File: src/rtl/bcd_conv_seq.sv
// rtl/bcd_conv_seq.sv - sequential shift-add-3 binary to packed BCD converter
// Optional macro BCD_CONV_BACK_TO_BACK_EN: accept a new value in DONE on the same edge as the output handoff.
module bcd_conv_seq #(
  parameter int WIDTH  = 5,
  parameter int DIGITS = 2
) (
  input  logic                  clk,
  input  logic                  clear,
  input  logic                  in_valid,
  input  logic [WIDTH-1:0]      in_data,
  output logic                  in_ready,
  output logic                  out_valid,
  output logic [4*DIGITS-1:0]   out_bcd,
  input  logic                  out_ready,
  output logic                  busy
);

  localparam int CW = $clog2(WIDTH + 1);
  localparam int BW = 4 * DIGITS;

  function automatic longint pow10(input int n);
    longint p;
    p = 1;
    for (int i = 0; i < n; i++) p = p * 10;
    return p;
  endfunction

  if (pow10(DIGITS) <= (longint'(1) << WIDTH) - 1) begin : g_digits_too_small
    $fatal(1, "bcd_conv_seq: DIGITS too small for WIDTH");
  end

  typedef enum logic [1:0] {
    S_IDLE  = 2'd0,
    S_SHIFT = 2'd1,
    S_DONE  = 2'd2
  } state_t;

  state_t            state;
  state_t            state_nxt;
  logic [WIDTH-1:0]  bin_reg;
  logic [BW-1:0]     bcd_acc;
  logic [BW-1:0]     adj;
  logic [BW-1:0]     shifted;
  logic [BW-1:0]     out_bcd_r;
  logic [CW-1:0]     cnt;
  logic              accept;

  assign accept  = in_valid && in_ready;
  assign out_bcd = out_bcd_r;

  always_ff @(posedge clk) begin
    if (!clear) begin
      state <= S_IDLE;
    end else begin
      state <= state_nxt;
    end
  end

  always_comb begin
    state_nxt = state;
    case (state)
      S_IDLE:  if (accept) state_nxt = S_SHIFT;
      S_SHIFT: if (cnt == CW'(1)) state_nxt = S_DONE;
      S_DONE: begin
        if (accept) state_nxt = S_SHIFT;
        else if (out_ready) state_nxt = S_IDLE;
      end
      default: state_nxt = S_IDLE;
    endcase
  end

  always_comb begin
    in_ready  = 1'b0;
    out_valid = 1'b0;
    busy      = 1'b0;
    case (state)
      S_IDLE:  in_ready = 1'b1;
      S_SHIFT: busy = 1'b1;
      S_DONE: begin
        out_valid = 1'b1;
`ifdef BCD_CONV_BACK_TO_BACK_EN
        in_ready = out_ready;
`else
        in_ready = 1'b0;
`endif
      end
      default: ;
    endcase
  end

  // Each digit is corrected independently; no carry crosses a digit boundary.
  always_comb begin
    adj = bcd_acc;
    for (int d = 0; d < DIGITS; d++) begin
      if (bcd_acc[4*d +: 4] >= 4'd5) adj[4*d +: 4] = bcd_acc[4*d +: 4] + 4'd3;
    end
    shifted = (adj << 1) | {{(BW-1){1'b0}}, bin_reg[WIDTH-1]};
  end

  always_ff @(posedge clk) begin
    if (!clear) begin
      bin_reg   <= '0;
      bcd_acc   <= '0;
      cnt       <= '0;
      out_bcd_r <= '0;
    end else if (accept) begin
      bin_reg <= in_data;
      bcd_acc <= '0;
      cnt     <= CW'(WIDTH);
    end else if (state == S_SHIFT) begin
      bcd_acc <= shifted;
      bin_reg <= bin_reg << 1;
      cnt     <= cnt - CW'(1);
      if (cnt == CW'(1)) out_bcd_r <= shifted;
    end
  end

endmodule

File: config.mk
export PLATFORM = asap7
export DESIGN_NAME = bcd_conv_seq
export DESIGN_NICKNAME = d
export VERILOG_FILES = /design/src/rtl/bcd_conv_seq.sv
export SDC_FILE = /design/constraint.sdc
export NUM_CORES = 1
export LEC_CHECK = 0
export BUFFER_PORTS_ARGS = -buffer_cell BUFx4_ASAP7_75t_R
export CORE_ASPECT_RATIO = 0.75
export CORE_UTILIZATION = 40
export CORNER = WC
export CTS_BUF_LIST = BUFx8_ASAP7_75t_R
export DETAILED_ROUTE_END_ITERATION = 12
export PLACE_DENSITY = 0.66
export SLEW_MARGIN = 40
export SYNTH_ARGS = -nofsm -noshare
export SYNTH_HDL_FRONTEND = slang
export SYNTH_SLANG_ARGS = --single-unit
File: constraint.sdc
# times in ps, capacitances in fF
create_clock -name clk -period 910 [get_ports clk]
set_input_delay 136.5 -clock clk [delete_from_list [all_inputs] [get_ports clk]]
set_output_delay 136.5 -clock clk [all_outputs]
set_load 1 [all_outputs]
Word-level counts from Yosys, hierarchy flattened
Cells that the tools add are included.
- $add $sub $neg: 3
- $lt $le $gt $ge: 2
- equal/unequal tests: 6
- muxes and demuxes: 14
- bitwise gates (word level): 3
- reductions and logical operators: 6
- operators with widths (operator ; number):
    5-bit two-way mux ; 2
    3-bit two-way mux ; 3
    4-bit by 3-bit greater-or-equal comparator with 1-bit output, second input constant ; 2
    2-bit two-way mux ; 4
    8-bit by 1-bit OR with 8-bit output ; 1
    2-bit case mux with 3 select lines ; 1
    3-bit AND reduction ; 2
    4-bit by 2-bit adder with 4-bit output, second input constant ; 1
    4-bit two-way mux ; 1
    3-bit by 2-bit adder with 3-bit output, second input constant ; 1
    3-bit by 1-bit equality test with 1-bit output, second input constant ; 1
    1-bit two-way mux ; 3
    3-bit inequality test, second input constant ; 1
    3-bit by 1-bit subtractor with 3-bit output, second input constant ; 1
    2-bit by 1-bit equality test with 1-bit output, second input constant ; 1
    2-bit equality test, second input constant ; 1
    2-bit zero test ; 1
    2-bit by 1-bit inequality test with 1-bit output, second input constant ; 1
    2-bit inequality test, second input constant ; 1
    1-bit inverter ; 2
    2-bit nonzero test ; 1
    2-bit OR reduction ; 1
    1-bit logical AND ; 1
- register bits: 26
- input bits: 9
- output and inout bits: 11
- word-level logic and storage cells: 40

Longest topological paths before layout
Gate-level depths: netlist (run 1).
- word-level depth: 5
- gate-level depth with buffers: 7
- gate-level depth less buffers: 5

Worst setup path before layout (run 1)
OpenSTA, ideal clock, no wires.
- path type: reg2out
- start point: register state[0]
- end point: output busy
- arrival: 244.4 ps
- data required time: 773.5 ps
- path slack: 529.1 ps
- cell stages (with the launch flop): 5
- buffers on the path: 1
- path through: DFFHQNx1 > INVx1 > NAND2x1 > INVx1 > BUFx3
- word-level cells in the longest chain between the ends: 2
- RTL lines (item ; line ; RTL):
    start, declared ; 38 ; state_t state;
    start signal, assigned ; 55 ; state <= state_nxt;
    2-bit by 1-bit equality test with 1-bit output ; 76 ; case (state)
    1-bit two-way mux ; 76 ;
    end, declared ; 15 ; output logic busy
Every way passes these cells.

Final worst setup path (run 1)
Ends and elaborated chain as after synthesis.

==> summary.txt, run 1 <==
YOSYS
--------------------------------------------------------------------------------------
Syn_nets ................................................................          173
Synthesized area ........................................................   19.6 sq um
Share of synthesized area occupied by flip-flops and latches ............        38.8%
Main area contributors after synthesis .................................. DFFHQNx1, OA21x2, OA211x2
Primary flip-flop cell chosen by synthesis mapping ......................     DFFHQNx1
Warnings, synthesis .....................................................            1
Per-instance average area after synthesis ...............................  0.119 sq um
Post-synth top area cell ................................................     DFFHQNx1
Number of distinct standard cells referenced by the synthesized netlist .           23
Post-Synthesis Cells ....................................................          164
Post-synth ARST share ...................................................           0%
Area fraction of the dominant cell type after synthesis .................        38.8%
#FFs+latches synth ......................................................           26

PLACEMENT
--------------------------------------------------------------------------------------
HPWL after DPL ..........................................................       238 um
Minimum setup slack after placement .....................................       380 ps
Routability-driven placement congestion ratio ...........................        0.471
Placed cell areas .......................................................   21.3 sq um
Input/output buffers ....................................................           19

WORST SETUP PATH
--------------------------------------------------------------------------------------
R2r startpoint .......................................................... state[0]$_SDFFE_PN0P_
Max Fanout on Critical Path .............................................           12
Category of the critical setup timing path .............................. flip-flop to primary output
Worst Path Arrival ......................................................       468 ps
Critical Path Sink Type ................................................. primary output
Data required time of the worst path ....................................       774 ps
Setup slack of the worst register-to-register path ......................       465 ps
Worst r2r dst ........................................................... cnt[0]$_SDFFE_PN0P_
Category of the worst setup path launch point ...........................    flip-flop
Worst reg-to-reg path cell count ........................................            5

DETAILED ROUTING
--------------------------------------------------------------------------------------
Wire length per cell ....................................................      1.50 um
Initial DRC count .......................................................           40
DR DRC count ............................................................            0
Post-Route WL ...........................................................       318 um
Routed vias .............................................................         1309
First-pass DRT Iterations ...............................................            2
Average vias per placed instance ........................................         6.17
Post-route ant nets .....................................................            0

GLOBAL ROUTING
--------------------------------------------------------------------------------------
Remaining Overflow, GRT .................................................            0
Total Routing Usage GR ..................................................        5.14%
Pin count of the biggest net entering global routing ....................           17
Vias in the first global route ..........................................         1212
Wire length of the first global-routing pass ............................       540 um

STA
--------------------------------------------------------------------------------------
Worst hold slack after final layout .....................................      98.7 ps
Max frequency ...........................................................     1650 MHz
Headroom to the max-slew limit ..........................................        51.0%
Clock skew after layout .................................................      2.41 ps
Setup violators final ...................................................            0
Final clock period utilization by the worst path ........................        66.4%
Min Tclk post-route .....................................................       604 ps
Final hold violation count ..............................................            0
Unrepaired setup endpoints after global routing .........................           no
Setup TNS ...............................................................         0 ps
Slew Limit Fails ........................................................            0
Least-Margin Pin Slew ...................................................       157 ps
Smallest setup slack after layout .......................................       306 ps

CLOCK TREE
--------------------------------------------------------------------------------------
TritonCTS clock tree ....................................................         done
Number of H-tree levels .................................................            1
Hold-fix buffers, CTS ...................................................            0
Number of gates given a new drive strength after cts ....................            0
Number of buffers inserted by post-CTS setup repair .....................            0
Root buffer selected by CTS .............................................        BUFx8
Inserted Clock Buffers ..................................................            3
Clk sinks ...............................................................           26
CTS clock-pin slew for the worst setup and hold paths ...................        25 ps
Worst-case clock buffer depth ...........................................            2
Insertion delay to the later sink of the worst-skew pair ................        65 ps

CELLS AND AREA
--------------------------------------------------------------------------------------
Total Nets Final ........................................................          179
Layout area overhead ....................................................        11.6%
Finished Cell Area ......................................................   21.8 sq um
Share of final-layout standard cells stronger than drive strength 1 .....        36.3%
Number of diodes added for antenna fixing ...............................            0
Fill cells ..............................................................          252
Util after Layout .......................................................        45.7%

HOLD PATH
--------------------------------------------------------------------------------------
Min-Delay Path Depth ....................................................            2
Min-Delay Startpoint .................................................... bin_reg[0]$_SDFFE_PN0P_
Destination of the worst hold path ...................................... bin_reg[0]$_SDFFE_PN0P_
Worst min-delay path class .............................................. flip-flop to flip-flop

PWR
--------------------------------------------------------------------------------------
Psw .....................................................................      15.8 uW
Power density normalized to cell area ................................... 2840 nW/um^2
Logic gate share of total power .........................................        21.8%
Switching power as a share of total power ...............................        25.6%
Proportion of power drawn by the clock network ..........................        26.8%
Int Power ...............................................................      45.8 uW
Worst ir drop on vdd ....................................................      1010 uV
Leakage .................................................................     0.300 uW
Flop pwr share ..........................................................        51.4%

FLOORPLANNING
--------------------------------------------------------------------------------------
Area enclosed by the die boundary .......................................   81.1 sq um
Number of top-level pins ................................................           20
Initial core utilization ................................................        40.9%
Die Span Y ..............................................................      8.05 um
Number of placement rows ................................................           22
Width of the die ........................................................      10.1 um
Total core area .........................................................   47.8 sq um

OUTCOME
--------------------------------------------------------------------------------------
Status .................................................................. complete, no violations

JOB
--------------------------------------------------------------------------------------
Max-capacitance violation count .........................................            0

## per-layer routing
metal	GRT usage [%]	vias to the layer above	routed length, um	part of all wire (%)
M1	-	546	-	-
M2	12.1	688	138	43
M3	9.25	68	139	44
M4	2.80	7	35	11
M5	1.14	0	4	1.3
M6	0	0	0	0
M7	0	-	0	0
## critical path, cell delays in order (launching register included)
cell and delay (ps):
DFFHQNx1 102, INVx1 75, NAND2x1 62, INVx1 91, BUFx4 71
## worst max path at each step
stage                                      from   end  cells past startpoint
after CTS                 state[0]$_SDFFE_PN0P_  busy                      4
after floorplan           state[0]$_SDFFE_PN0P_  busy                      4
after global placement    state[0]$_SDFFE_PN0P_  busy                      4
after global routing      state[0]$_SDFFE_PN0P_  busy                      4
after detailed placement  state[0]$_SDFFE_PN0P_  busy                      4
final                     state[0]$_SDFFE_PN0P_  busy                      4
## placed cells by master, fill, tap and decap left out
| cell type | netlist | final |
|---|---|---|
| AND2x2 | 7 | 7 |
| AND3x1 | 7 | 7 |
| AND4x1 | 1 | 1 |
| AND5x1 | 1 | 1 |
| AO21x1 | 10 | 10 |
| AO32x1 | 4 | 4 |
| AOI21x1 | 3 | 3 |
| BUFx4 | 0 | 19 |
| BUFx8 | 0 | 3 |
| DFFHQNx1 | 26 | 26 |
| INVx1 | 24 | 24 |
| INVx2 | 1 | 1 |
| NAND2x1 | 14 | 14 |
| NOR2x1 | 8 | 8 |
| OA211x2 | 12 | 12 |
| OA21x2 | 16 | 16 |
| OAI21x1 | 2 | 2 |
| OR2x2 | 1 | 1 |
| OR3x1 | 5 | 5 |
| OR4x1 | 1 | 1 |
| OR5x1 | 1 | 1 |
| XNOR2x2 | 2 | 2 |
## synthesized netlist by cell type, types with 4 or more instances
cell,n
OR3x1,5
NOR2x1,8
NAND2x1,14
AND2x2,7
INVx1,24
OA211x2,12
BUFx2,15
OA21x2,16
AND3x1,7
AO21x1,10
DFFHQNx1,26
AO32x1,4
## stage by stage
| stage | total power (uW) | cells |
|---|---|---|
| floorplan | 44.4 | 164 |
| global placement | 46.2 | 209 |
| detailed placement | 46.3 | 209 |
| CTS | 62.4 | 212 |
| global route | 63.8 | 212 |
| finish | 61.9 | 212 |
## kinds of logic after synthesis
family                    synth area share [%]
and+or+nand+nor                           21.0
xor gates and xnor gates                  1.64
DFF                                       38.8
AOI/OAI and AO/OA                         25.4
buffers and inverters                     13.2
## area by class of cell
class,count,area [sq um],share of cell area [%]
timing repair buffer,19,1.94,8.88
clock buffer,3,0.525,2.40
inverter,25,1.11,5.08
multi-input combinational,95,9.39,43.0
tap,44,1.28,5.88
sequential,26,7.58,34.7
## power by group through the flow
stage	clock network, uW	registers [uW]	logic (uW)
floorplan	0	32.2	12.2
global placement	0	32.7	13.5
detailed placement	0	32.7	13.5
CTS	16.9	31.8	13.6
global route	17.6	32.0	14.3
finish	16.6	31.8	13.5
(Power assumes the default switching activity.)
==> run 2, diff against run 1 <==
Settings changed: ABC_AREA from default to 1, PLACE_DENSITY 0.66 to 0.67.
Clock period 910 ps to 540 ps, I/O delays scaled along.
==> run 2 against run 1 <==
  * Area after synthesis is 6.0% higher
  * Critical path depth down 1
  * Wire length up 6.3%
  * Combinational power is 110% higher
  * Power rose by 76%
  * Die area is 4.7% higher
  * Global-route usage grew 0.25 points
  * Setup slack got worse by 230 ps
  * Register-to-register slack got worse by 320 ps
  * Final area increased by 9.6%
  * Final cell count is 4.7% higher
  * Sequential cell count stayed put
==> summary.txt, run 2 <==
FLOORPLANNING
--------------------------------------------------------------------------------------
Total core area .........................................................   49.1 sq um   +2.7%
Die Span Y ..............................................................      8.24 um   +2.2%
Number of top-level pins ................................................           20   unchanged
Initial core utilization ................................................        42.2%   +1.3 points
Number of placement rows ................................................           22   unchanged
Area enclosed by the die boundary .......................................   84.9 sq um   +4.7%
Width of the die ........................................................      10.3 um   +2.4%

DETAILED ROUTING
--------------------------------------------------------------------------------------
Wire length per cell ....................................................      1.52 um   +1.5%
Post-route ant nets .....................................................            0   unchanged
Average vias per placed instance ........................................         5.88   -4.8%
Routed vias .............................................................         1305   -0.31%
First-pass DRT Iterations ...............................................            2   unchanged
Post-Route WL ...........................................................       338 um   +6.3%
Initial DRC count .......................................................           20   -50%
DR DRC count ............................................................            0   unchanged

WORST SETUP PATH
--------------------------------------------------------------------------------------
Worst r2r dst ........................................................... cnt[1]$_SDFFE_PP0P_
End point of the critical path ..........................................         busy
R2r startpoint .......................................................... state[1]$_SDFFE_PN0P_
Worst reg-to-reg path cell count ........................................            5   unchanged
Data required time of the worst path ....................................       459 ps   -314 ps
Worst Path Arrival ......................................................       387 ps   -80 ps
Category of the critical setup timing path .............................. flip-flop to primary output
Start point of the critical path ........................................ state[1]$_SDFFE_PN0P_
Critical Path Sink Type ................................................. primary output
Category of the worst setup path launch point ...........................    flip-flop
Setup slack of the worst register-to-register path ......................       141 ps   -324 ps
Max Fanout on Critical Path .............................................           15   +3

CLOCK TREE
--------------------------------------------------------------------------------------
Worst-case clock buffer depth ...........................................            2   unchanged
Root buffer selected by CTS .............................................        BUFx8
CTS clock-pin slew for the worst setup and hold paths ...................        26 ps   about the same
Clk sinks ...............................................................           26   unchanged
Number of gates given a new drive strength after cts ....................            0   unchanged
Hold-fix buffers, CTS ...................................................            0   unchanged
Inserted Clock Buffers ..................................................            3   unchanged
Number of buffers inserted by post-CTS setup repair .....................            0   unchanged
Insertion delay to the later sink of the worst-skew pair ................        65 ps   about the same
Number of H-tree levels .................................................            1   unchanged
TritonCTS clock tree ....................................................         done

YOSYS
--------------------------------------------------------------------------------------
Post-synth top area cell ................................................     DFFHQNx1
Syn_nets ................................................................          171   -1.2%
Primary flip-flop cell chosen by synthesis mapping ......................     DFFHQNx1
Area fraction of the dominant cell type after synthesis .................        36.6%   -2.2 points
Number of distinct standard cells referenced by the synthesized netlist .           23   unchanged
#FFs+latches synth ......................................................           26   unchanged
Post-synth ARST share ...................................................           0%   unchanged
Most frequently used cell type in the post-synthesis netlist ............      NAND2x1
Per-instance average area after synthesis ...............................  0.128 sq um   +7.3%
Share of synthesized area occupied by flip-flops and latches ............        36.6%   -2.2 points
Post-Synthesis Cells ....................................................          162   -1.2%
Post-synth top cells .................................................... NAND2x1, AOI21x1, DFFHQNx1
Synthesized area ........................................................   20.7 sq um   +6.0%
Warnings, synthesis .....................................................            1   unchanged
Main area contributors after synthesis .................................. DFFHQNx1, AOI21x1, NAND2x1

GLOBAL ROUTING
--------------------------------------------------------------------------------------
Remaining Overflow, GRT .................................................            0   unchanged
Wire length of the first global-routing pass ............................       601 um   +11%
Pin count of the biggest net entering global routing ....................           16   -1
Total Routing Usage GR ..................................................        5.39%   +0.25 points
Vias in the first global route ..........................................         1348   +11%

PLACEMENT
--------------------------------------------------------------------------------------
Placed cell areas .......................................................   23.4 sq um   +9.9%
HPWL after DPL ..........................................................       261 um   +9.8%
Routability-driven placement congestion ratio ...........................        0.515   +9.3%
Input/output buffers ....................................................           19   unchanged
Number of cells after detailed placement ................................          219   +4.8%

HOLD PATH
--------------------------------------------------------------------------------------
Worst min-delay path class .............................................. input port to flip-flop

CELLS AND AREA
--------------------------------------------------------------------------------------
Number of diodes added for antenna fixing ...............................            0   unchanged
Final std cells w/o fill ................................................          222   +4.7%
Total Nets Final ........................................................          189   +5.6%
Most common cell after layout, fill and taps aside ......................      NAND2x1
Share of final-layout standard cells stronger than drive strength 1 .....        22.5%   -14 points
Layout area overhead ....................................................        15.4%
Finished Cell Area ......................................................   23.9 sq um   +9.6%
Top library cells by usage in the layout, fill and taps aside ........... NAND2x1, AOI21x1, DFFHQNx1, INVx1, BUFx4

STA
--------------------------------------------------------------------------------------
Clock skew after layout .................................................      3.09 ps   +0.683 ps
Headroom to the max-slew limit ..........................................        48.8%   -2.2 points
Final hold violation count ..............................................            0   unchanged
Worst hold slack after final layout .....................................      58.8 ps   -40.0 ps
Slew Limit Fails ........................................................            0   unchanged
Setup TNS ...............................................................         0 ps   unchanged
Setup violators final ...................................................            0   unchanged
Max frequency ...........................................................     2130 MHz
Least-Margin Pin Slew ...................................................       164 ps   +6.99 ps
Final clock period utilization by the worst path ........................        86.7%
Unrepaired setup endpoints after global routing .........................           no
Min Tclk post-route .....................................................       468 ps

OUTCOME
--------------------------------------------------------------------------------------
Status .................................................................. complete, no violations

JOB
--------------------------------------------------------------------------------------
Max-capacitance violation count .........................................            0   unchanged

PWR
--------------------------------------------------------------------------------------
Worst ir drop on vdd ....................................................      1700 uV   +69%
Leakage .................................................................     0.295 uW   -1.9%
Power density normalized to cell area ................................... 4560 nW/um^2   +61%

[run 2: worst min-delay path by stage]
stage                                   end  slack (ps)  cells after the start                     from
global placement    bin_reg[0]$_SDFFE_PN0P_         101                      3  bin_reg[0]$_SDFFE_PN0P_
global route        bin_reg[0]$_SDFFE_PN0P_          60                      3               in_data[0]
CTS                 bin_reg[0]$_SDFFE_PN0P_          58                      3               in_data[0]
floorplan           bin_reg[0]$_SDFFE_PN0P_          91                      2               in_data[0]
finish              bin_reg[0]$_SDFFE_PN0P_          59                      3               in_data[0]
detailed placement  bin_reg[0]$_SDFFE_PN0P_         101                      3  bin_reg[0]$_SDFFE_PN0P_
[run 2: final cells by class]
type,count,area [sq um]
Fill cell,244,25.2
Multi-Input combinational cell,102,11.3
Sequential cell,26,7.58
Tap cell,44,1.28
Timing Repair Buffer,20,2.01
Inverter,27,1.27
Clock buffer,3,0.525
[run 2: power breakdown]
| group | switching [uW] | internal [uW] |
|---|---|---|
| sequential | 3.39 | 49.8 |
| combinational | 16.3 | 11.3 |
| clock | 13.1 | 14.9 |
[run 2: cells by family (layout without fill, tap and decap cells)]
kind of cell	count (synthesis)	after routing	share of synthesized area, %
DFF	26	26	36.6
buffers and inverters	34	50	9.14
AOI/OAI and AO/OA	48	48	27.1
and+or+nand+nor	48	48	22.4
xor gates and xnor gates	6	6	4.71
[run 2: routing by layer]
metal | vias to the layer above | wire length, um | GRT usage [%]
M5 | 0 | 13 | 1.88
M4 | 11 | 19 | 1.50
M7 | - | 0 | 0
M2 | 713 | 149 | 12.5
M1 | 538 | - | -
M6 | 0 | 0 | 0
M3 | 43 | 156 | 10.4
[run 2: per-stage QoR]
step	total power, uW	worst slack, ps	util [%]
2_1_floorplan	77.7	215	-
4_1_cts	110	70.5	48.8
3_3_place_gp	82.3	148	47.7
3_5_place_dp	82.7	138	47.7
5_1_grt	112	60.1	48.8
6_report	109	71.6	48.8
[run 2: worst max-delay path, stage by stage (launching register included)]
cell and delay (ps):
DFFHQNx1 117, NAND2x2 81, INVx4 60, BUFx4 61
==> run 3, diff against run 2 <==
Settings changed: ABC_AREA 1 to 0, PLACE_DENSITY 0.67 to 0.61.
==> run 3 against run 2 <==
  * Core utilization down 2.6 points
  * Clock power increased by 18%
  * Highest routed layer unchanged
  * Combinational power decreased by 17%
  * Critical path type unchanged
  * Hold slack improved by 5.3 ps
  * Die area decreased by 4.5%
  * Setup slack lost 30 ps
==> summary.txt, run 3 (same netlist as run 1, synthesis figures left out) <==
OUTCOME
----------------------------------------------------------------------------------
Status .............................................................. complete, no violations

STA
----------------------------------------------------------------------------------
Final clock period utilization by the worst path ....................        92.2%   +5.5 points
Worst hold slack after final layout .................................      64.0 ps   +5.27 ps
Max frequency .......................................................     2010 MHz   -6.0%
Min Tclk post-route .................................................       498 ps   +29.7 ps
Slew Limit Fails ....................................................            0   unchanged
Clock skew after layout .............................................      2.40 ps   -0.694 ps
Final hold violation count ..........................................            0   unchanged
Least-Margin Pin Slew ...............................................       163 ps   -1.22 ps
Unrepaired setup endpoints after global routing .....................           no
Setup TNS ...........................................................         0 ps   unchanged
Setup violators final ...............................................            0   unchanged
Headroom to the max-slew limit ......................................        49.2%   +0.38 points

CLOCK TREE
----------------------------------------------------------------------------------
Number of H-tree levels .............................................            1   unchanged
Number of buffers inserted by post-CTS setup repair .................            0   unchanged
CTS clock-pin slew for the worst setup and hold paths ...............        25 ps   about the same
Clk sinks ...........................................................           26   unchanged
TritonCTS clock tree ................................................         done
Worst-case clock buffer depth .......................................            2   unchanged
Hold-fix buffers, CTS ...............................................            0   unchanged
Number of gates given a new drive strength after cts ................            0   unchanged
Insertion delay to the later sink of the worst-skew pair ............        65 ps   about the same
Root buffer selected by CTS .........................................        BUFx8
Inserted Clock Buffers ..............................................            3   unchanged

WORST SETUP PATH
----------------------------------------------------------------------------------
Category of the worst setup path launch point .......................    flip-flop
Slowest Stage Delay on Critical Path ................................       102 ps   -15 ps
Category of the critical setup timing path .......................... flip-flop to primary output
Max Fanout on Critical Path .........................................           12   -3
Kind of cell adding the most delay to the critical path ............. buffers and inverters
Worst Path Arrival ..................................................       417 ps   +30 ps
Sequence of cells on the critical path .............................. INVx1 -> NAND2x1 -> INVx1 -> BUFx4
Critical Path Sink Type ............................................. primary output
Slowest stage cell on the critical path .............................     DFFHQNx1
Most common cell on crit path .......................................        INVx1
Critical path buffer and inverter count .............................            3   +1
Data required time of the worst path ................................       459 ps   about the same

FLOORPLANNING
----------------------------------------------------------------------------------
Width of the die ....................................................      10.1 um   -2.3%
Number of placement rows ............................................           22   unchanged
Number of top-level pins ............................................           20   unchanged
Initial core utilization ............................................        40.9%   -1.3 points
Area enclosed by the die boundary ...................................   81.1 sq um   -4.5%
Total core area .....................................................   47.8 sq um   -2.6%
Die Span Y ..........................................................      8.05 um   -2.2%

DETAILED ROUTING
----------------------------------------------------------------------------------
DR DRC count ........................................................            0   unchanged
Initial DRC count ...................................................           45   +130%
First-pass DRT Iterations ...........................................            4   +2
Post-route ant nets .................................................            0   unchanged
Post-Route WL .......................................................       335 um   -0.89%
Wire length per cell ................................................      1.57 um   +2.8%
Routed vias .........................................................         1345   +3.1%
Average vias per placed instance ....................................         6.29   +6.9%

JOB
----------------------------------------------------------------------------------
Max-capacitance violation count .....................................            0   unchanged

PWR
----------------------------------------------------------------------------------
Power density normalized to cell area ............................... 4970 nW/um^2   +9.1%
Worst ir drop on vdd ................................................      1990 uV   +17%
Leakage .............................................................     0.305 uW   +3.4%

CELLS AND AREA
----------------------------------------------------------------------------------
Fill cells ..........................................................          261   +7.0%
Share of final-layout standard cells stronger than drive strength 1 .        37.1%   +15 points
Total area of multi-input combinational cells .......................   9.39 sq um   -17%
Number of diodes added for antenna fixing ...........................            0   unchanged
Layout area overhead ................................................        12.9%
Most common cell after layout, fill and taps aside ..................     DFFHQNx1
Total Nets Final ....................................................          180   -4.8%
Top library cells by usage in the layout, fill and taps aside ....... DFFHQNx1, INVx1, BUFx4, OA21x2, NAND2x1
Footprint of the flip-flops and latches .............................   7.58 sq um   unchanged

PLACEMENT
----------------------------------------------------------------------------------
Routability-driven placement congestion ratio .......................        0.515   about the same
Input/output buffers ................................................           19   unchanged
HPWL after DPL ......................................................       245 um   -6.2%

HOLD PATH
----------------------------------------------------------------------------------
Worst min-delay path class .......................................... input port to flip-flop

GLOBAL ROUTING
----------------------------------------------------------------------------------
Remaining Overflow, GRT .............................................            0   unchanged
Pin count of the biggest net entering global routing ................           17   +1
Wire length of the first global-routing pass ........................       572 um   -4.8%
Total Routing Usage GR ..............................................        5.57%   +0.18 points
Vias in the first global route ......................................         1257   -6.8%

==> run 3: metrics by stage <==
stage	instance area (sq um)	std cells	setup WS, ps	util [%]	total power, uW
final	22.1	214	41.9	46.2	110
after global routing	22.1	214	17.0	46.2	113
after CTS	22.1	214	38.9	46.2	111
after detailed placement	21.4	210	113	44.7	78.2
after global placement	21.4	210	125	44.7	78.0
after floorplan	19.6	164	181	-	74.6
==> run 3: path summary, 6_finish.rpt <==
kind / slack (ps) / cells past startpoint / to / from
setup reg to reg: 117 / 4 / out_bcd[7]$_SDFFE_PN0P_ / state[1]$_SDFFE_PN0P_
setup / recovery: 42 / 4 / busy / state[0]$_SDFFE_PN0P_
hold reg to reg: 98 / 2 / bin_reg[0]$_SDFFE_PN0P_ / bin_reg[0]$_SDFFE_PN0P_
hold / removal: 64 / 3 / bin_reg[0]$_SDFFE_PN0P_ / in_data[0]
==> run 3: routing by layer <==
layer	track usage, %	part of all wire [%]	wire length (um)
M5	2.23	5.7	19
M3	10.2	45	151
M4	2.19	7.2	24
M6	0	0	0
M7	0	0	0
M2	12.7	42	140
==> run 3: worst min-delay path, stage by stage <==
cell     delay, ps
BUFx4           34
NAND2x1         19
AOI21x1         16
==> run 3: power by group <==
group	internal, uW	leakage [uW]	switching [uW]
combinational	12.4	0.223	10.4
sequential	50.1	0.0686	3.45
clock	19.7	0.0132	13.4
total	82.2	0.305	27.2
==> run 3: cell type report <==
class | count | share of cell area (%)
Clock buffer | 4 | 3.17
Inverter | 25 | 5.02
Multi-Input combinational cell | 95 | 42.5
Sequential cell | 26 | 34.3
Tap cell | 44 | 5.81
Timing Repair Buffer | 20 | 9.11
